## src/rtl/seq_cla_subtractor_pkg.sv

```systemverilog
// Shared types and constants for the sequential group-lookahead add/subtract unit.
package seq_cla_pkg;

    localparam int unsigned GRP_W = 4;

    typedef enum logic [1:0] {
        StIdle = 2'd0,
        StRun  = 2'd1,
        StDone = 2'd2
    } state_e;

    function automatic int unsigned idx_width(input int unsigned ngrp);
        return (ngrp > 1) ? $clog2(ngrp) : 1;
    endfunction

endpackage

```

## src/rtl/seq_cla_subtractor_if.sv

```systemverilog
// Operand/result handshake bundle for seq_cla_subtractor.
interface seq_cla_subtractor_if #(
    parameter int unsigned WIDTH = 32
);
    logic             in_valid_i;
    logic             in_ready_o;
    logic [WIDTH-1:0] a_i;
    logic [WIDTH-1:0] b_i;
    logic             op_sub_i;
    logic             out_valid_o;
    logic             out_ready_i;
    logic [WIDTH-1:0] sum_o;
    logic             cout_o;
    logic             ovf_o;
    logic             zero_o;

    modport master (
        output in_valid_i, a_i, b_i, op_sub_i, out_ready_i,
        input  in_ready_o, out_valid_o, sum_o, cout_o, ovf_o, zero_o
    );

    modport slave (
        input  in_valid_i, a_i, b_i, op_sub_i, out_ready_i,
        output in_ready_o, out_valid_o, sum_o, cout_o, ovf_o, zero_o
    );
endinterface

```

## src/rtl/seq_cla_subtractor_cla_group_4bit.sv

```systemverilog
// One 4-bit carry-lookahead group: sum bits, group propagate/generate and carry-out.
module cla_group_4bit
    import seq_cla_pkg::*;
(
    input  logic [GRP_W-1:0] a_i,
    input  logic [GRP_W-1:0] b_i,
    input  logic             cin_i,
    output logic [GRP_W-1:0] sum_o,
    output logic             p_o,
    output logic             g_o,
    output logic             cout_o
);
    logic [GRP_W-1:0] p;
    logic [GRP_W-1:0] g;
    logic [GRP_W-1:0] c;

    always_comb begin
        p    = a_i ^ b_i;
        g    = a_i & b_i;
        c[0] = cin_i;
        c[1] = g[0] | (p[0] & cin_i);
        c[2] = g[1] | (p[1] & g[0]) | (p[1] & p[0] & cin_i);
        c[3] = g[2] | (p[2] & g[1]) | (p[2] & p[1] & g[0]) | (p[2] & p[1] & p[0] & cin_i);
        sum_o  = p ^ c;
        p_o    = &p;
        g_o    = g[3] | (p[3] & g[2]) | (p[3] & p[2] & g[1]) | (p[3] & p[2] & p[1] & g[0]);
        cout_o = g_o | (p_o & cin_i);
    end
endmodule

```

## src/rtl/seq_cla_subtractor.sv

```systemverilog
// Multi-cycle add/subtract: one 4-bit lookahead group per cycle, LSB group first,
// with a registered carry linking consecutive groups.
module seq_cla_subtractor
    import seq_cla_pkg::*;
#(
    parameter int unsigned WIDTH = 32
) (
    input logic                 clk_i,
    input logic                 rst_ni,
    seq_cla_subtractor_if.slave bus
);
    localparam int unsigned NGRP = WIDTH / GRP_W;
    localparam int unsigned IDXW = idx_width(NGRP);
    localparam logic [IDXW-1:0] LastIdx = IDXW'(NGRP - 1);

    state_e           state_q, state_d;
    logic [IDXW-1:0]  idx_q, idx_d;
    logic             carry_q, carry_d;
    logic [WIDTH-1:0] a_q, a_d;
    logic [WIDTH-1:0] b_q, b_d;
    logic [WIDTH-1:0] sum_q, sum_d;
    logic             cout_q, cout_d;
    logic             ovf_q, ovf_d;
    logic             zero_q, zero_d;

    logic [GRP_W-1:0] grp_a, grp_b, grp_sum;
    logic             grp_p, grp_g, grp_cout;
    logic             unused_grp_pg;

    assign grp_a = a_q[idx_q*GRP_W +: GRP_W];
    assign grp_b = b_q[idx_q*GRP_W +: GRP_W];

    cla_group_4bit u_group (
        .a_i    (grp_a),
        .b_i    (grp_b),
        .cin_i  (carry_q),
        .sum_o  (grp_sum),
        .p_o    (grp_p),
        .g_o    (grp_g),
        .cout_o (grp_cout)
    );

    // Group P/G are exposed for a future multi-group lookahead; the single group chains via cout.
    assign unused_grp_pg = grp_p ^ grp_g;

    always_comb begin
        state_d = state_q;
        idx_d   = idx_q;
        carry_d = carry_q;
        a_d     = a_q;
        b_d     = b_q;
        sum_d   = sum_q;
        cout_d  = cout_q;
        ovf_d   = ovf_q;
        zero_d  = zero_q;
        unique case (state_q)
            StIdle: begin
                if (bus.in_valid_i) begin
                    // Subtract as A + ~B + 1: invert B here, the +1 enters as carry-in.
                    a_d     = bus.a_i;
                    b_d     = bus.b_i ^ {WIDTH{bus.op_sub_i}};
                    carry_d = bus.op_sub_i;
                    idx_d   = '0;
                    state_d = StRun;
                end
            end
            StRun: begin
                sum_d[idx_q*GRP_W +: GRP_W] = grp_sum;
                carry_d = grp_cout;
                if (idx_q == LastIdx) begin
                    cout_d  = grp_cout;
                    // Carry into the MSB is a^b^s at that bit; XOR with carry-out gives overflow.
                    ovf_d   = grp_a[GRP_W-1] ^ grp_b[GRP_W-1] ^ grp_sum[GRP_W-1] ^ grp_cout;
                    zero_d  = (sum_d == '0);
                    state_d = StDone;
                end else begin
                    idx_d = idx_q + 1'b1;
                end
            end
            StDone: begin
                if (bus.out_ready_i) begin
                    state_d = StIdle;
                end
            end
            default: state_d = StIdle;
        endcase
    end

    always_ff @(posedge clk_i) begin
        if (!rst_ni) begin
            state_q <= StIdle;
            idx_q   <= '0;
            carry_q <= 1'b0;
            a_q     <= '0;
            b_q     <= '0;
            sum_q   <= '0;
            cout_q  <= 1'b0;
            ovf_q   <= 1'b0;
            zero_q  <= 1'b0;
        end else begin
            state_q <= state_d;
            idx_q   <= idx_d;
            carry_q <= carry_d;
            a_q     <= a_d;
            b_q     <= b_d;
            sum_q   <= sum_d;
            cout_q  <= cout_d;
            ovf_q   <= ovf_d;
            zero_q  <= zero_d;
        end
    end

    assign bus.in_ready_o  = (state_q == StIdle);
    assign bus.out_valid_o = (state_q == StDone);
    assign bus.sum_o       = sum_q;
    assign bus.cout_o      = cout_q;
    assign bus.ovf_o       = ovf_q;
    assign bus.zero_o      = zero_q;
endmodule

```

## src/flat_wrapper.sv

```systemverilog
// flat-port wrapper written by rule: the top's interface ports become plain ports
module seq_cla_subtractor_flat import seq_cla_pkg::*;
#(
    parameter int unsigned WIDTH = 32
)
  (clk_i, rst_ni, bus_in_valid_i, bus_a_i, bus_b_i, bus_op_sub_i, bus_out_ready_i, bus_in_ready_o, bus_out_valid_o, bus_sum_o, bus_cout_o, bus_ovf_o, bus_zero_o);
  seq_cla_subtractor_if #(.WIDTH(WIDTH)) bus_i ();
  input logic clk_i;
  input logic rst_ni;
  input wire logic [$bits(bus_i.in_valid_i)-1:0] bus_in_valid_i;
  input wire logic [$bits(bus_i.a_i)-1:0] bus_a_i;
  input wire logic [$bits(bus_i.b_i)-1:0] bus_b_i;
  input wire logic [$bits(bus_i.op_sub_i)-1:0] bus_op_sub_i;
  input wire logic [$bits(bus_i.out_ready_i)-1:0] bus_out_ready_i;
  output wire logic [$bits(bus_i.in_ready_o)-1:0] bus_in_ready_o;
  output wire logic [$bits(bus_i.out_valid_o)-1:0] bus_out_valid_o;
  output wire logic [$bits(bus_i.sum_o)-1:0] bus_sum_o;
  output wire logic [$bits(bus_i.cout_o)-1:0] bus_cout_o;
  output wire logic [$bits(bus_i.ovf_o)-1:0] bus_ovf_o;
  output wire logic [$bits(bus_i.zero_o)-1:0] bus_zero_o;
  assign bus_i.in_valid_i = bus_in_valid_i;
  assign bus_i.a_i = bus_a_i;
  assign bus_i.b_i = bus_b_i;
  assign bus_i.op_sub_i = bus_op_sub_i;
  assign bus_i.out_ready_i = bus_out_ready_i;
  assign bus_in_ready_o = bus_i.in_ready_o;
  assign bus_out_valid_o = bus_i.out_valid_o;
  assign bus_sum_o = bus_i.sum_o;
  assign bus_cout_o = bus_i.cout_o;
  assign bus_ovf_o = bus_i.ovf_o;
  assign bus_zero_o = bus_i.zero_o;
  seq_cla_subtractor #(.WIDTH(WIDTH)) u_core (.clk_i(clk_i), .rst_ni(rst_ni), .bus(bus_i));
endmodule
```

## config.mk

```make
export PLATFORM = asap7
export DESIGN_NAME = seq_cla_subtractor_flat
export DESIGN_NICKNAME = d
export VERILOG_FILES = /design/src/rtl/seq_cla_subtractor_pkg.sv /design/src/rtl/seq_cla_subtractor_if.sv /design/src/rtl/seq_cla_subtractor_cla_group_4bit.sv /design/src/rtl/seq_cla_subtractor.sv /design/src/flat_wrapper.sv
export SDC_FILE = /design/constraint.sdc
export NUM_CORES = 1
export LEC_CHECK = 0
export BUFFER_PORTS_ARGS = -buffer_cell BUFx4_ASAP7_75t_R
export CAP_MARGIN = 20
export CORE_UTILIZATION = 53
export CORNER = BC
export CTS_BUF_LIST = BUFx4_ASAP7_75t_R BUFx8_ASAP7_75t_R
export DETAILED_ROUTE_END_ITERATION = 12
export HOLD_SLACK_MARGIN = 5.0
export PLACE_DENSITY = 0.8
export SYNTH_ARGS = -nofsm -noshare
export SYNTH_HDL_FRONTEND = slang
export SYNTH_HIERARCHICAL = 1
export SYNTH_MINIMUM_KEEP_SIZE = 0
export SYNTH_SLANG_ARGS = --single-unit
```

## constraint.sdc

```tcl
# times in ps, capacitances in fF
create_clock -name clk_i -period 395 [get_ports clk_i]
set_input_delay 39.5 -clock clk_i [delete_from_list [all_inputs] [get_ports clk_i]]
set_output_delay 39.5 -clock clk_i [all_outputs]
set_load 2 [all_outputs]
```

## asap7_excerpts/config.mk

```make
# Excerpt of asap7/config.mk
# A value set with ?= is a default, which the design's own settings replace.
export DONT_USE_CELLS          = *x1p*_ASAP7* *xp*_ASAP7*
export DONT_USE_CELLS          += SDF* ICG*
export IO_PLACER_H             ?= M4
export IO_PLACER_V             ?= M5
export PLACE_DENSITY ?= 0.60
export MIN_ROUTING_LAYER       ?= M2
export MIN_CLK_ROUTING_LAYER   ?= M4
export MAX_ROUTING_LAYER       ?= M7
```

## asap7_excerpts/tech.lef

```lef
# Excerpt of asap7/lef/asap7_tech_1x_201209.lef
LAYER M1
  TYPE ROUTING ;
  DIRECTION VERTICAL ;
  PITCH 0.036 ;
  WIDTH 0.018 ;
END M1
LAYER M2
  TYPE ROUTING ;
  DIRECTION HORIZONTAL ;
  WIDTH 0.018 ;
  PITCH 0.045 0.036 ;
END M2
LAYER M3
  TYPE ROUTING ;
  DIRECTION VERTICAL ;
  PITCH 0.036 ;
  WIDTH 0.018 ;
END M3
LAYER M4
  TYPE ROUTING ;
  DIRECTION HORIZONTAL ;
  PITCH 0.048 ;
  WIDTH 0.024 ;
END M4
LAYER M5
  TYPE ROUTING ;
  DIRECTION VERTICAL ;
  PITCH 0.048 ;
  WIDTH 0.024 ;
END M5
LAYER M6
  TYPE ROUTING ;
  DIRECTION HORIZONTAL ;
  PITCH 0.064 ;
  WIDTH 0.032 ;
END M6
LAYER M7
  TYPE ROUTING ;
  DIRECTION VERTICAL ;
  PITCH 0.064 ;
  WIDTH 0.032 ;
  TYPE ROUTING ;
  DIRECTION VERTICAL ;
END M7
# Excerpt of asap7/lef/asap7sc7p5t_28_R_1x_220121a.lef
SITE asap7sc7p5t
  CLASS CORE ;
  SIZE 0.054 BY 0.270 ;
END asap7sc7p5t
```

## asap7_excerpts/setRC.tcl

```tcl
# Excerpt of asap7/setRC.tcl
# Resistance in kohm and capacitance in fF, per um of wire. Final timing uses extracted values instead.
set_layer_rc -layer M2 -resistance 4.62311E-02 -capacitance 1.84542E-01
set_layer_rc -layer M3 -resistance 3.63251E-02 -capacitance 1.53955E-01
set_layer_rc -layer M4 -resistance 2.03083E-02 -capacitance 1.89434E-01
set_layer_rc -layer M5 -resistance 1.93005E-02 -capacitance 1.71593E-01
set_layer_rc -layer M6 -resistance 1.18619E-02 -capacitance 1.76146E-01
set_layer_rc -layer M7 -resistance 1.25311E-02 -capacitance 1.47030E-01
set_wire_rc -signal -resistance 3.23151E-02 -capacitance 1.73323E-01
set_wire_rc -clock -resistance 5.13971E-02 -capacitance 1.44549E-01
```

## asap7_excerpts/cells.lib

```liberty
/* Excerpt of the cell library that the flow read, with its values unchanged. It holds, for a
   selection of cell families, the type with the most total area after synthesis (run 1). Some cells
   of the worst setup path after synthesis (run 1) are included. Delay tables are given for some
   arcs of that path. The other tables are samples, cut to their first index points. Units and
   nominal conditions, the same in each file, are given once. Other cells, attributes and tables are
   omitted. */
/* asap7/lib/NLDM/asap7sc7p5t_INVBUF_RVT_FF_nldm_220122.lib.gz */
library (asap7sc7p5t_INVBUF_RVT_FF_nldm_211120) {
  delay_model : table_lookup;
  capacitive_load_unit (1,ff);
  leakage_power_unit : "1pW";
  time_unit : "1ps";
  voltage_unit : "1V";
  nom_temperature : 0;
  nom_voltage : 0.77;
  operating_conditions (PVT_0P77V_0C) {
    process : 1;
    temperature : 0;
    voltage : 0.77;
  }
  lu_table_template (delay_template_7x7_x1) {
    variable_1 : input_net_transition;
    variable_2 : total_output_net_capacitance;
  }
  cell (INVx1_ASAP7_75t_R) {
    area : 0.04374;
    pin (Y) {
      direction : output;
      function : "!A";
      timing () {
        related_pin : "A";
        timing_sense : negative_unate;
        timing_type : combinational;
        cell_rise (delay_template_7x7_x1) {
          index_1 ("5, 10, 20, 40, 80, 160, 320");
          index_2 ("0.72, 1.44, 2.88, 5.76, 11.52, 23.04, 46.08");
          values ( \
            "5.14806, 7.10554, 10.9386, 18.4988, 33.611, 63.8098, 124.057", \
            "6.61307, 8.77241, 12.5882, 20.1878, 35.2695, 65.3812, 125.717", \
            "8.68634, 11.5546, 16.0743, 23.6779, 38.7117, 68.7532, 129.057", \
            "11.5826, 15.3862, 21.4407, 30.6086, 45.8807, 76.0423, 136.01", \
            "15.5679, 20.7902, 28.861, 41.2033, 59.6935, 89.9615, 149.886", \
            "21.3729, 28.3053, 39.0587, 55.8996, 80.5968, 117.616, 178.899", \
            "30.1036, 39.2435, 53.6985, 75.924, 109.691, 159.007, 233.942" \
          );
        }
      }
    }
    pin (A) {
      direction : input;
      capacitance : 0.683716;
    }
  }
}
/* asap7/lib/NLDM/asap7sc7p5t_OA_RVT_FF_nldm_211120.lib.gz */
library (asap7sc7p5t_OA_RVT_FF_nldm_211120) {
  lu_table_template (delay_template_7x7_x1) {
    variable_1 : input_net_transition;
    variable_2 : total_output_net_capacitance;
  }
  cell (OA211x2_ASAP7_75t_R) {
    area : 0.11664;
    leakage_power () {
      value : 109.87;
    }
    pin (Y) {
      direction : output;
      function : "(A1 * B * C) + (A2 * B * C)";
      timing () {
        related_pin : "A2";
        timing_sense : positive_unate;
        timing_type : combinational;
        cell_rise (delay_template_7x7_x1) {
          index_1 ("5, 10, 20, 40, 80, 160, 320");
          index_2 ("1.44, 2.88, 5.76, 11.52, 23.04, 46.08, 92.16");
          values ( \
            "18.9111, 21.8162, 26.5838, 34.8816, 50.3888, 80.7696, 141.318", \
            "20.1129, 22.9737, 27.7527, 36.0549, 51.5741, 81.9599, 142.505", \
            "22.9453, 25.7867, 30.5321, 38.8452, 54.363, 84.7548, 145.299", \
            "27.1119, 30.025, 34.8583, 43.2293, 58.7488, 89.155, 149.69", \
            "32.6219, 35.5712, 40.3539, 48.7718, 64.4179, 94.6897, 155.235", \
            "39.4536, 42.5448, 47.4759, 55.8553, 71.3019, 101.83, 162.8", \
            "46.9793, 50.5688, 55.9108, 64.4178, 79.9868, 110.3, 170.976" \
          );
        }
      }
    }
    pin (A1) {
      direction : input;
      capacitance : 0.541166;
    }
    pin (A2) {
      direction : input;
      capacitance : 0.570419;
    }
    pin (B) {
      direction : input;
      capacitance : 0.437017;
    }
    pin (C) {
      direction : input;
      capacitance : 0.447261;
    }
  }
}
/* asap7/lib/NLDM/asap7sc7p5t_SIMPLE_RVT_FF_nldm_211120.lib.gz */
library (asap7sc7p5t_SIMPLE_RVT_FF_nldm_250407) {
  cell (NAND2x1_ASAP7_75t_R) {
    area : 0.08748;
    cell_leakage_power : 73.0228;
    leakage_power () {
      value : 73.0228;
    }
    pin (Y) {
      direction : output;
      function : "(!A) + (!B)";
    }
    pin (A) {
      direction : input;
      capacitance : 1.07898;
    }
    pin (B) {
      direction : input;
      capacitance : 1.08055;
    }
  }
  cell (XOR2x2_ASAP7_75t_R) {
    area : 0.16038;
    cell_leakage_power : 157.72;
    leakage_power () {
      value : 157.72;
    }
    pin (Y) {
      direction : output;
      function : "(A * !B) + (!A * B)";
    }
    pin (A) {
      direction : input;
      capacitance : 0.995826;
    }
    pin (B) {
      direction : input;
      capacitance : 1.08174;
    }
  }
}
/* asap7/lib/NLDM/asap7sc7p5t_SEQ_RVT_FF_nldm_220123.lib */
library (asap7sc7p5t_SEQ_RVT_FF_nldm_220123) {
  power_lut_template (passive_power_template_7x1) {
    variable_1 : input_transition_time;
  }
  cell (DFFHQNx1_ASAP7_75t_R) {
    area : 0.2916;
    leakage_power () {
      value : 150.698;
    }
    pin (QN) {
      direction : output;
      function : "IQN";
    }
    pin (CLK) {
      direction : input;
      capacitance : 0.52201;
      internal_power () {
        when : "(!D * !QN)";
        fall_power (passive_power_template_7x1) {
          index_1 ("5, 10");
          values ( \
            "0.729938, 0.724046" \
          );
        }
      }
    }
    pin (D) {
      direction : input;
      capacitance : 0.62135;
    }
    ff (IQN,IQNN) {
      clocked_on : "CLK";
      next_state : "!D";
    }
  }
}
```

The excerpt's cells in the synthesized netlist (run 1)
cells by type
  cell type         number  area of all instances (sq um)
  DFFHQNx1          105     30.618
  OA211x2           95      11.081
  NAND2x1           86      7.523
  XOR2x2            31      4.972
  INVx1             55      2.406
  other types (31)  275     27.542
  all cells         647     84.141

Slew, load and delay along the worst setup path after synthesis (run 1)
No wires, ideal clock.

launch
  kind = reg2reg
  clock arrival at the launching flip-flop = 0.0 ps

arcs
  cell type  arc      edges       input transition (ps)  load (fF)  cell delay (ps)
  DFFHQNx1   CLK->QN  rise->rise  0.0                    2.02       37.7
  BUFx6f     A->Y     rise->rise  20.8                   11.45      20.0
  BUFx3      A->Y     rise->rise  15.1                   6.56       19.8
  BUFx2      A->Y     rise->rise  16.3                   6.36       23.3
  AND2x2     B->Y     rise->rise  21.8                   0.63       17.6
  AO21x1     B->Y     rise->rise  6.4                    0.57       10.3
  OA211x2    A2->Y    rise->rise  7.3                    1.05       18.7
  NOR2x1     A->Y     rise->fall  9.2                    3.43       14.8
  MAJx2      B->Y     fall->fall  21.4                   1.08       24.6
  MAJx2      C->Y     fall->fall  8.1                    2.16       21.6
  MAJx2      C->Y     fall->fall  10.7                   2.76       23.3
  XNOR2x1    A->Y     fall->fall  12.2                   0.58       14.9
  BUFx2      A->Y     fall->fall  8.7                    6.90       22.0
  INVx1      A->Y     fall->rise  20.0                   2.40       14.6
  AND3x1     B->Y     rise->rise  18.8                   0.61       19.0
  OA21x2     A1->Y    rise->rise  8.7                    0.61       15.4
  OA222x2    C1->Y    rise->rise  6.6                    0.56       23.8
  AND5x1     E->Y     rise->rise  8.5                    0.49       29.1
  AO32x1     B1->Y    rise->rise  11.0                   0.62       18.2

end of the path
  arrival time = 388.7 ps
  data required time = 379.6 ps
  slack = -9.1 ps

==> impl_summary.log, run 1 <==
INFO  metric timing.final.max_slew_violations = 0
INFO  metric area_growth = 14.6%
INFO  metric postRouteAntennaNets = 0
INFO  metric crit_cells = 15
INFO  metric drive_above_1_share = 49.2%
INFO  metric wirelength_routed = 1.67 mm
INFO  metric report.final.hold_viol_count = 0
INFO  metric worstRegToRegCells = 15
INFO  metric grt_start_max_net_pins = 102
INFO  metric crit_path_start_kind = register
INFO  metric cts_repair_resize_count = 0
INFO  metric endpoint_kind = register
INFO  metric dieHeight = 14.5 um
INFO  metric route.m4.wl = 159 um
INFO  metric cp_top_family = simple AND/OR/NAND/NOR gates
INFO  metric timing.critical_path.arrival = 424 ps
INFO  metric clockRootBuffer = BUFx4_ASAP7_75t_R
INFO  metric ctsHoldBuffers = 0
INFO  metric mappedNetlistArea = 83.3 um^2
INFO  metric row_count = 46
INFO  metric antennaDiodeCount = 0
INFO  metric count_of_input_and_output_buffers = 105
INFO  metric hold_path.class = in -> reg
INFO  metric finalSetupTns = 0 ps
INFO  metric total_via_count_in_the_routed_design = 5880
INFO  metric start_util = 53.7%
INFO  metric finalWorstPathRequiredPeriod = 381 ps
INFO  metric cp_num_buf_inv = 2
INFO  metric clk_pin_slew = 22 ps
INFO  metric drt_pre_antenna_iters = 4
INFO  metric whs_path_depth = 2
INFO  metric yosys_warnings = 34
INFO  metric placement.setup.worst_slack = 10.9 ps
INFO  metric finalSetupViolations = 0
INFO  metric critPathMostFrequentCell = MAJx2_ASAP7_75t_R
INFO  metric cts-buffers-inserted = 9
INFO  metric leakagePower = 65.5 nW
INFO  metric fmax = 2620 MHz
INFO  metric final_critical_path_setup_slack = 13.6 ps
INFO  metric vias_per_cell = 7.23
INFO  metric route.detailed.drc = 0
INFO  metric power-per-cell-area = 9940 mW/mm^2
INFO  metric clock_tree.buffer_depth = 2
INFO  metric path_max_fanout = 14
INFO  metric worst_ir_drop_vdd = 0.00269 V
INFO  metric top_level_ports = 106
INFO  metric cp_slowest_stage_delay = 46 ps
INFO  metric setup_repair_after_global_routing_missed_its_margin = false
INFO  metric path_cells = INVx2 -> NAND2x1 -> OA222x2 -> AND2x2 -> AOI21x1 -> MAJx2 -> MAJx2 -> MAJx2 -> XNOR2x1 -> BUFx3 -> NOR2x1 -> AND3x1 -> AND4x1 -> AND5x1 -> AO32x1
INFO  metric worstSkewPairLatency = 50 ps
INFO  metric tritoncts = done
INFO  metric final_net_count = 786
INFO  metric vias_in_the_first_global_route = 5649
INFO  metric groute.usage.overall = 9.70%
INFO  metric num-fill-cells = 861
INFO  metric critical-path-slowest-cell = DFFHQNx1_ASAP7_75t_R
INFO  metric gp_congestion = 0.568
INFO  metric timing_worst_setup_path_type = reg -> reg
INFO  metric design.core.area = 155 um^2
INFO  metric route.detailed.wl_per_inst = 2.05 um
INFO  metric fin_skew = 3.34 ps
INFO  metric numClockSinks = 105
INFO  metric timing.max_cap.violations = 0
INFO  metric dieArea = 211 um^2
INFO  metric dp_hpwl = 1.25 mm
INFO  metric die_w = 14.5 um
INFO  metric final_min_period_over_clock_period = 96.6%
INFO  metric drt-initial-drc-count = 160
INFO  metric mappedNetlistNets = 710
INFO  metric worst_pin_slew = 163 ps
INFO  metric status = finished clean
INFO  metric clock_tree.htree_level_count = 3
INFO  metric number_of_setup_buffers_added_after_cts = 0
INFO  metric wirelength_m2 = 657 um
INFO  metric slew_headroom = 49.0%
INFO  metric overflow = 0
INFO  metric syn_avg_cell_area = 0.130 um^2
INFO  metric grt_first_pass_wirelength = 2.68 mm
INFO  metric wl_m3 = 785 um
INFO  metric required = 438 ps
INFO  metric highest-signal-layer = M5
INFO  metric syn_inst = 640
path summary, 6_finish.rpt:
path / endpoint / slack, ps / startpoint
setup / recovery: u_core/bus.zero_o / 14 / u_core/idx_q[0]
hold / removal: u_core/a_q[0] / 13 / bus_a_i[0]
setup reg to reg: u_core/bus.zero_o / 14 / u_core/idx_q[0]
hold reg to reg: u_core/bus.zero_o / 48 / u_core/bus.zero_o
flip-flops by register name, indices dropped and copies added (netlist names), 2 cells and up:
name / flops
u_core/a_q: 32
u_core/b_q: 32
u_core/bus.sum_o: 32
u_core/idx_q: 3
u_core/state_q: 2
where the power goes:
| group | switching (mW) | leakage (nW) | internal (mW) |
|---|---|---|---|
| logic | 0.126 | 47.2 | 0.152 |
| clock network | 0.129 | 1.20 | 0.0872 |
| registers | 0.0212 | 17.1 | 0.433 |
worst reg2reg max path, delay by kind of cell (launching register included):
family	cells	stage delay [ps]
flip-flops	1	46
adder cells (fa/ha/maj)	3	69
XOR/XNOR	1	19
buffers and inverters	2	44
AO/OA/AOI/OAI	3	63
AND/OR/NAND/NOR	6	135
cell usage in the layout (no fill, tap or decap), types with 4 or more instances in the layout:
cell type             count
AND2x2_ASAP7_75t_R       44
AND3x1_ASAP7_75t_R       17
AND4x1_ASAP7_75t_R        5
AND5x1_ASAP7_75t_R        4
AO21x1_ASAP7_75t_R       45
AOI211x1_ASAP7_75t_R      5
AOI21x1_ASAP7_75t_R       8
BUFx3_ASAP7_75t_R        11
BUFx4_ASAP7_75t_R       117
DFFHQNx1_ASAP7_75t_R    104
INVx1_ASAP7_75t_R        53
INVx2_ASAP7_75t_R         5
MAJx2_ASAP7_75t_R         4
NAND2x1_ASAP7_75t_R      85
NOR2x1_ASAP7_75t_R       20
OA211x2_ASAP7_75t_R      95
OA21x2_ASAP7_75t_R        9
OA222x2_ASAP7_75t_R       7
OA22x2_ASAP7_75t_R        6
OR2x2_ASAP7_75t_R         6
OR3x1_ASAP7_75t_R        11
XNOR2x2_ASAP7_75t_R       7
XOR2x2_ASAP7_75t_R       31
layer usage:
layer / track usage (%) / up-vias
M7: 0 / -
M6: 0 / 0
M5: 3.52 / 0
M4: 3.04 / 66
M3: 18.3 / 363
M2: 22.6 / 3112
M1: - / 2339
stage by stage:
stage	power, mW	utilization [%]	std cells	hold slack (ps)	cell area (um^2)
4_1_cts	0.948	61.5	812	11.0	95.3
2_1_floorplan	0.695	-	640	46.5	83.3
6_report	0.949	61.6	813	13.3	95.4
3_3_place_gp	0.742	60.5	796	47.3	93.7
5_1_grt	0.973	61.6	813	9.68	95.4
3_5_place_dp	0.745	60.5	796	47.5	93.7
cell type report:
type	instances	area, um^2	area share, %
Multi-Input combinational cell	424	45.8	48.0
Sequential cell	105	30.6	32.1
Timing Repair Buffer	119	12.1	12.7
Tap cell	92	2.68	2.81
Inverter	57	2.58	2.71
Clock buffer	13	1.40	1.47
Clock inverter	3	0.204	0.214
Note: power is estimated with default switching activity, not from simulation.
==> inputs of run 2 (changes only) <==
--- a/config.mk
+++ b/config.mk
@@ -7,12 +7,14 @@
 export LEC_CHECK = 0
 export BUFFER_PORTS_ARGS = -buffer_cell BUFx4_ASAP7_75t_R
 export CAP_MARGIN = 20
-export CORE_UTILIZATION = 53
+export CELL_PAD_IN_SITES_DETAIL_PLACEMENT = 0
+export CELL_PAD_IN_SITES_GLOBAL_PLACEMENT = 1
+export CORE_UTILIZATION = 42
 export CORNER = BC
 export CTS_BUF_LIST = BUFx4_ASAP7_75t_R BUFx8_ASAP7_75t_R
 export DETAILED_ROUTE_END_ITERATION = 12
 export HOLD_SLACK_MARGIN = 5.0
-export PLACE_DENSITY = 0.8
+export PLACE_DENSITY_LB_ADDON = 0.1
 export SYNTH_ARGS = -nofsm -noshare
 export SYNTH_HDL_FRONTEND = slang
 export SYNTH_HIERARCHICAL = 1
==> impl_summary.log, run 2 (same netlist as run 1, synthesis figures left out) <==
INFO  metric drt-initial-drc-count = 190 (+19%)
INFO  metric timing.max_cap.violations = 0 (unchanged)
INFO  metric layout_common_cells = 115 x BUFx4_ASAP7_75t_R, 104 x DFFHQNx1_ASAP7_75t_R, 95 x OA211x2_ASAP7_75t_R
INFO  metric critical-path-slowest-cell = DFFHQNx1_ASAP7_75t_R
INFO  metric comb_power_share = 29.4% (about the same)
INFO  metric hold_path.class = in -> reg
INFO  metric dp_hpwl = 1.30 mm (+3.6%)
INFO  metric path_max_fanout = 37 (+23)
INFO  metric totalPowerFinal = 0.960 mW (+1.2%)
INFO  metric multiInputGateArea = 45.8 um^2 (unchanged)
INFO  metric worstSkewPairLatency = 51 ps (about the same)
INFO  metric worst_hold_startpoint = bus_a_i[9]
INFO  metric num-fill-cells = 1029 (+20%)
INFO  metric grt_start_max_net_pins = 102 (unchanged)
INFO  metric worst_pin_slew = 196 ps (+33.3 ps)
INFO  metric fmax = 2620 MHz (-0.20%)
INFO  metric clk_pin_slew = 24 ps (+2 ps)
INFO  metric worst_ir_drop_vdd = 0.00275 V (+2.1%)
INFO  metric overflow = 0 (unchanged)
INFO  metric setup_repair_after_global_routing_missed_its_margin = false
INFO  metric finalSetupTns = 0 ps (unchanged)
INFO  metric start_util = 43.1% (-11 points)
INFO  metric crit_path_start_kind = register
INFO  metric dieArea = 259 um^2 (+22%)
INFO  metric finalSetupViolations = 0 (unchanged)
INFO  metric cts-buffers-inserted = 9 (unchanged)
INFO  metric regArea = 30.6 um^2 (unchanged)
INFO  metric timing.critical_path.arrival = 424 ps (about the same)
INFO  metric design.core.area = 193 um^2 (+25%)
INFO  metric count_of_input_and_output_buffers = 105 (unchanged)
INFO  metric cp_slowest_stage_delay = 47 ps (about the same)
INFO  metric fin_area = 96.0 um^2 (+0.67%)
INFO  metric timing.final.max_slew_violations = 0 (unchanged)
INFO  metric route.detailed.drc = 0 (unchanged)
INFO  metric antennaDiodeCount = 0 (unchanged)
INFO  metric required = 437 ps (about the same)
INFO  metric placed_cell_areas = 93.8 um^2 (+0.12%)
INFO  metric final_net_count = 787 (+0.13%)
INFO  metric finalWorstPathRequiredPeriod = 382 ps (+0.753 ps)
INFO  metric clock_power_share = 23.4% (+0.6 points)
INFO  metric vias_in_the_first_global_route = 5534 (-2.0%)
INFO  metric die_w = 16.1 um (+11%)
INFO  metric row_count = 51 (+11%)
INFO  metric route.detailed.wl_per_inst = 2.16 um (+5.3%)
INFO  metric slew_headroom = 38.6% (-10 points)
INFO  metric postRouteAntennaNets = 0 (unchanged)
INFO  metric report.final.hold_viol_count = 0 (unchanged)
INFO  metric path_cells = BUFx6f -> AND2x2 -> AO21x1 -> OA222x2 -> AND2x2 -> AOI21x1 -> MAJx2 -> MAJx2 -> MAJx2 -> XNOR2x1 -> BUFx3 -> NOR2x1 -> AND3x1 -> AND4x1 -> AND5x1 -> AO32x1
INFO  metric gp_congestion = 0.555 (-2.3%)
INFO  metric numClockSinks = 105 (unchanged)
INFO  metric fin_skew = 4.50 ps (+1.17 ps)
INFO  metric cp_num_buf_inv = 2 (unchanged)
INFO  metric area_growth = 15.4%
INFO  metric status = finished clean
INFO  metric leakagePower = 65.5 nW (about the same)
INFO  metric clock_tree.buffer_depth = 2 (unchanged)
INFO  metric tritoncts = done
INFO  metric mostFrequentLayoutCell = BUFx4_ASAP7_75t_R
INFO  metric wirelength_routed = 1.78 mm (+6.8%)
INFO  metric endpoint_kind = register
INFO  metric r2r_start = u_core/idx_q[0]
INFO  metric top_level_ports = 106 (unchanged)
INFO  metric dieHeight = 16.1 um (+11%)
INFO  metric timing_worst_setup_path_type = reg -> reg
INFO  metric vias_per_cell = 7.22 (-0.23%)
INFO  metric power.switching_fraction = 30.3% (+1.1 points)
INFO  metric power_report.internal_total = 0.670 mW (-0.43%)
INFO  metric final_min_period_over_clock_period = 96.7% (+0.19 points)
INFO  metric startpoint = u_core/idx_q[0]
INFO  metric cts_repair_resize_count = 0 (unchanged)
INFO  metric drt_pre_antenna_iters = 5 (+1)
INFO  metric number_of_setup_buffers_added_after_cts = 0 (unchanged)
INFO  metric power-per-cell-area = 10000 mW/mm^2 (+0.53%)
INFO  metric seqPwrFrac = 47.3% (-0.6 points)
INFO  metric drive_above_1_share = 49.3% (+0.070 points)
INFO  metric grt_first_pass_wirelength = 2.80 mm (+4.7%)
INFO  metric ctsHoldBuffers = 0 (unchanged)
INFO  metric cp_top_family = simple AND/OR/NAND/NOR gates
INFO  metric groute.usage.overall = 8.37% (-1.3 points)
INFO  metric clockRootBuffer = BUFx4_ASAP7_75t_R
INFO  metric total_via_count_in_the_routed_design = 5946 (+1.1%)
INFO  metric clock_tree.htree_level_count = 3 (unchanged)
INFO  metric critPathMostFrequentCell = MAJx2_ASAP7_75t_R
INFO  metric power.net_switching = 0.290 mW (+5.2%)
run 2: per-layer routing:
| layer | GRT usage, % | vias to the layer above | wire length, um | part of all wire (%) |
|---|---|---|---|---|
| M1 | - | 2339 | - | - |
| M2 | 19.9 | 3222 | 754 | 42 |
| M3 | 15.9 | 321 | 826 | 46 |
| M4 | 2.20 | 64 | 129 | 7.2 |
| M5 | 2.94 | 0 | 70 | 3.9 |
| M6 | 0 | 0 | 0 | 0 |
| M7 | 0 | - | 0 | 0 |
run 2: cell type report:
cell class,instances,share of cell area (%)
Timing Repair Buffer,120,12.7
Inverter,57,2.69
Clock inverter,5,0.698
Multi-Input combinational cell,424,47.7
Sequential cell,105,31.9
Clock buffer,11,1.24
Tap cell,102,3.10
run 2: path summary, 6_finish.rpt:
path | end | slack (ps) | cells after the start
worst max register to register | u_core/bus.zero_o | 13 | 16
worst max-delay path | u_core/bus.zero_o | 13 | 16
worst min register to register | u_core/bus.sum_o[16] | 48 | 2
worst min-delay path | u_core/a_q[9] | 12 | 2
run 2: worst reg2reg max path, stage delays in order, from the launching register on:
cell	delay [ps]
DFFHQNx1_ASAP7_75t_R	47
BUFx6f_ASAP7_75t_R	29
AND2x2_ASAP7_75t_R	29
AO21x1_ASAP7_75t_R	11
OA222x2_ASAP7_75t_R	24
AND2x2_ASAP7_75t_R	16
AOI21x1_ASAP7_75t_R	8
MAJx2_ASAP7_75t_R	23
MAJx2_ASAP7_75t_R	22
MAJx2_ASAP7_75t_R	24
XNOR2x1_ASAP7_75t_R	19
BUFx3_ASAP7_75t_R	21
NOR2x1_ASAP7_75t_R	13
AND3x1_ASAP7_75t_R	19
AND4x1_ASAP7_75t_R	22
AND5x1_ASAP7_75t_R	29
AO32x1_ASAP7_75t_R	19
run 2: power by group through the flow:
stage | Combinational, mW | Clock, mW | Sequential, mW
5_1_grt | 0.294 | 0.239 | 0.456
3_5_place_dp | 0.278 | 0 | 0.470
6_report | 0.282 | 0.224 | 0.454
4_1_cts | 0.279 | 0.228 | 0.454
2_1_floorplan | 0.230 | 0 | 0.466
3_3_place_gp | 0.277 | 0 | 0.470
run 2: through the flow:
step | instances | worst slack, ps | util, % | hold WS [ps]
2_1_floorplan | 640 | 2.60 | - | 46.5
3_3_place_gp | 804 | 14.5 | 48.5 | 47.3
3_5_place_dp | 804 | 9.27 | 48.5 | 47.5
4_1_cts | 820 | 10.5 | 49.5 | 9.49
5_1_grt | 824 | 2.14 | 49.7 | 7.33
6_report | 824 | 12.9 | 49.7 | 11.7
==> inputs of run 3 (changes only) <==
==> constraint.sdc (replaced) <==
# times in ps, capacitances in fF
create_clock -name clk_i -period 395 [get_ports clk_i]
set_input_delay 59.25 -clock clk_i [delete_from_list [all_inputs] [get_ports clk_i]]
set_output_delay 59.25 -clock clk_i [all_outputs]
set_load 2 [all_outputs]
==> impl_summary.log, run 3 (same netlist as run 1, synthesis figures left out) <==
INFO  metric finalSetupViolations = 0 (unchanged)
INFO  metric worst_ir_drop_vdd = 0.00267 V (-2.8%)
INFO  metric start_util = 43.1% (unchanged)
INFO  metric ctsHoldBuffers = 0 (unchanged)
INFO  metric worst_hold_slack = 31.5 ps (+19.8 ps)
INFO  metric route.detailed.wl_per_inst = 2.16 um (about the same)
INFO  metric timing_worst_setup_path_type = reg -> reg
INFO  metric overflow = 0 (unchanged)
INFO  metric wirelength_m2 = 793 um (+5.2%)
INFO  metric route.m4.wl = 111 um (-14%)
INFO  metric totalPowerFinal = 0.963 mW (+0.31%)
INFO  metric fin_area = 96.1 um^2 (about the same)
INFO  metric groute.usage.overall = 8.41% (+0.045 points)
INFO  metric wirelength_routed = 1.79 mm (+0.39%)
INFO  metric report.final.hold_viol_count = 0 (unchanged)
INFO  metric vias_per_cell = 7.02 (-2.8%)
INFO  metric timing.final.max_slew_violations = 0 (unchanged)
INFO  metric final_min_period_over_clock_period = 96.2% (-0.59 points)
INFO  metric postRouteAntennaNets = 0 (unchanged)
INFO  metric cts_repair_resize_count = 0 (unchanged)
INFO  metric status = finished clean
INFO  metric placed_cell_areas = 94.0 um^2 (+0.19%)
INFO  metric grt_start_max_net_pins = 102 (unchanged)
INFO  metric vias_in_the_first_global_route = 5485 (-0.89%)
INFO  metric hold_path.class = in -> reg
INFO  metric leakagePower = 65.8 nW (+0.51%)
INFO  metric dp_hpwl = 1.29 mm (-0.69%)
INFO  metric number_of_setup_buffers_added_after_cts = 0 (unchanged)
INFO  metric multiInputGateArea = 45.9 um^2 (+0.19%)
INFO  metric path_max_fanout = 11 (-70%)
INFO  metric clock_tree.buffer_depth = 2 (unchanged)
INFO  metric dieArea = 259 um^2 (unchanged)
INFO  metric timing.max_cap.violations = 0 (unchanged)
INFO  metric fmax = 2630 MHz (+0.61%)
INFO  metric worstSkewPairLatency = 51 ps (about the same)
INFO  metric finalWorstPathRequiredPeriod = 380 ps (-2.33 ps)
INFO  metric die_w = 16.1 um (unchanged)
INFO  metric required = 438 ps (about the same)
INFO  metric regArea = 30.6 um^2 (unchanged)
INFO  metric finalSetupTns = 0 ps (unchanged)
INFO  metric area_growth = 15.4% (about the same)
INFO  metric dieHeight = 16.1 um (unchanged)
INFO  metric endpoint_kind = register
INFO  metric route.detailed.drc = 0 (unchanged)
INFO  metric crit_path_start_kind = register
INFO  metric fin_skew = 3.62 ps (-0.879 ps)
INFO  metric num-fill-cells = 1081 (+5.1%)
INFO  metric drt-initial-drc-count = 187 (-1.6%)
INFO  metric tritoncts = done
INFO  metric design.core.area = 193 um^2 (unchanged)
INFO  metric final_net_count = 790 (+0.38%)
INFO  metric row_count = 51 (unchanged)
INFO  metric gp_congestion = 0.549 (-1.0%)
INFO  metric clockRootBuffer = BUFx4_ASAP7_75t_R
INFO  metric layout_common_cells = 115 x BUFx4_ASAP7_75t_R, 104 x DFFHQNx1_ASAP7_75t_R, 95 x OA211x2_ASAP7_75t_R
INFO  metric cts-buffers-inserted = 9 (unchanged)
INFO  metric drive_above_1_share = 49.4% (+0.072 points)
INFO  metric power-per-cell-area = 10000 mW/mm^2 (+0.23%)
INFO  metric top_level_ports = 106 (unchanged)
INFO  metric drt_pre_antenna_iters = 4 (-1)
INFO  metric slew_headroom = 44.6% (+6.0 points)
INFO  metric clock_tree.htree_level_count = 3 (unchanged)
INFO  metric wl_m3 = 816 um (-1.2%)
INFO  metric clk_pin_slew = 24 ps (about the same)
INFO  metric numClockSinks = 105 (unchanged)
INFO  metric grt_first_pass_wirelength = 2.85 mm (+1.6%)
INFO  metric count_of_input_and_output_buffers = 105 (unchanged)
INFO  metric antennaDiodeCount = 0 (unchanged)
INFO  metric timing.critical_path.arrival = 422 ps (-2 ps)
INFO  metric worst_pin_slew = 177 ps (-19.2 ps)
INFO  metric total_via_count_in_the_routed_design = 5803 (-2.4%)
INFO  metric mostFrequentLayoutCell = BUFx4_ASAP7_75t_R
INFO  metric setup_repair_after_global_routing_missed_its_margin = false
run 3: changes by cell type in the layout (fill, tap and decap cells not counted):
cell	delta
INVx5_ASAP7_75t_R	+1
INVx2_ASAP7_75t_R	-1
NAND2x1_ASAP7_75t_R	+1
CKINVDCx5p33_ASAP7_75t_R	-1
BUFx3_ASAP7_75t_R	+2
INVx4_ASAP7_75t_R	+1
run 3: worst max-delay path, stage by stage (launching register included):
cell	delay, ps
DFFHQNx2_ASAP7_75t_R	62
NAND2x1_ASAP7_75t_R	40
OA22x2_ASAP7_75t_R	26
OA211x2_ASAP7_75t_R	20
NOR2x1_ASAP7_75t_R	12
MAJx2_ASAP7_75t_R	24
MAJx2_ASAP7_75t_R	22
MAJx2_ASAP7_75t_R	24
XNOR2x1_ASAP7_75t_R	18
BUFx3_ASAP7_75t_R	21
NOR2x1_ASAP7_75t_R	12
AND3x1_ASAP7_75t_R	19
AND4x1_ASAP7_75t_R	21
AND5x1_ASAP7_75t_R	29
AO32x1_ASAP7_75t_R	19
run 3: through the flow:
step / worst slack, ps / std cells / util (%)
6_report: 15.2 / 827 / 49.7
5_1_grt: 1.79 / 827 / 49.7
4_1_cts: 10.1 / 822 / 49.5
3_5_place_dp: 8.81 / 806 / 48.6
3_3_place_gp: 13.6 / 806 / 48.6
2_1_floorplan: 2.60 / 640 / -
run 3: path summary, 6_finish.rpt:
kind,slack (ps),end,cells past startpoint,start
worst min-delay path,31,u_core/a_q[27],2,bus_a_i[27]
worst max register to register,15,u_core/bus.zero_o,14,u_core/idx_q[1]
worst max-delay path,15,u_core/bus.zero_o,14,u_core/idx_q[1]
worst min register to register,48,u_core/bus.sum_o[16],2,u_core/bus.sum_o[16]
run 3: cell type report:
type / count / area share (%)
Clock buffer: 11 / 1.24
Clock inverter: 5 / 0.501
Inverter: 57 / 2.69
Multi-Input combinational cell: 425 / 47.7
Sequential cell: 105 / 31.9
Tap cell: 102 / 3.09
Timing Repair Buffer: 122 / 12.9
run 3: where the power goes:
group	switching (mW)	leakage, nW	internal, mW
logic	0.127	47.4	0.154
clock network	0.146	1.29	0.0821
registers	0.0207	17.1	0.433
run 3: per-layer routing:
| metal | GRT usage, % | part of all wire [%] |
|---|---|---|
| M4 | 2.42 | 6.2 |
| M5 | 2.45 | 3.5 |
| M3 | 15.5 | 46 |
| M7 | 0 | 0 |
| M6 | 0 | 0.22 |
| M2 | 20.8 | 44 |
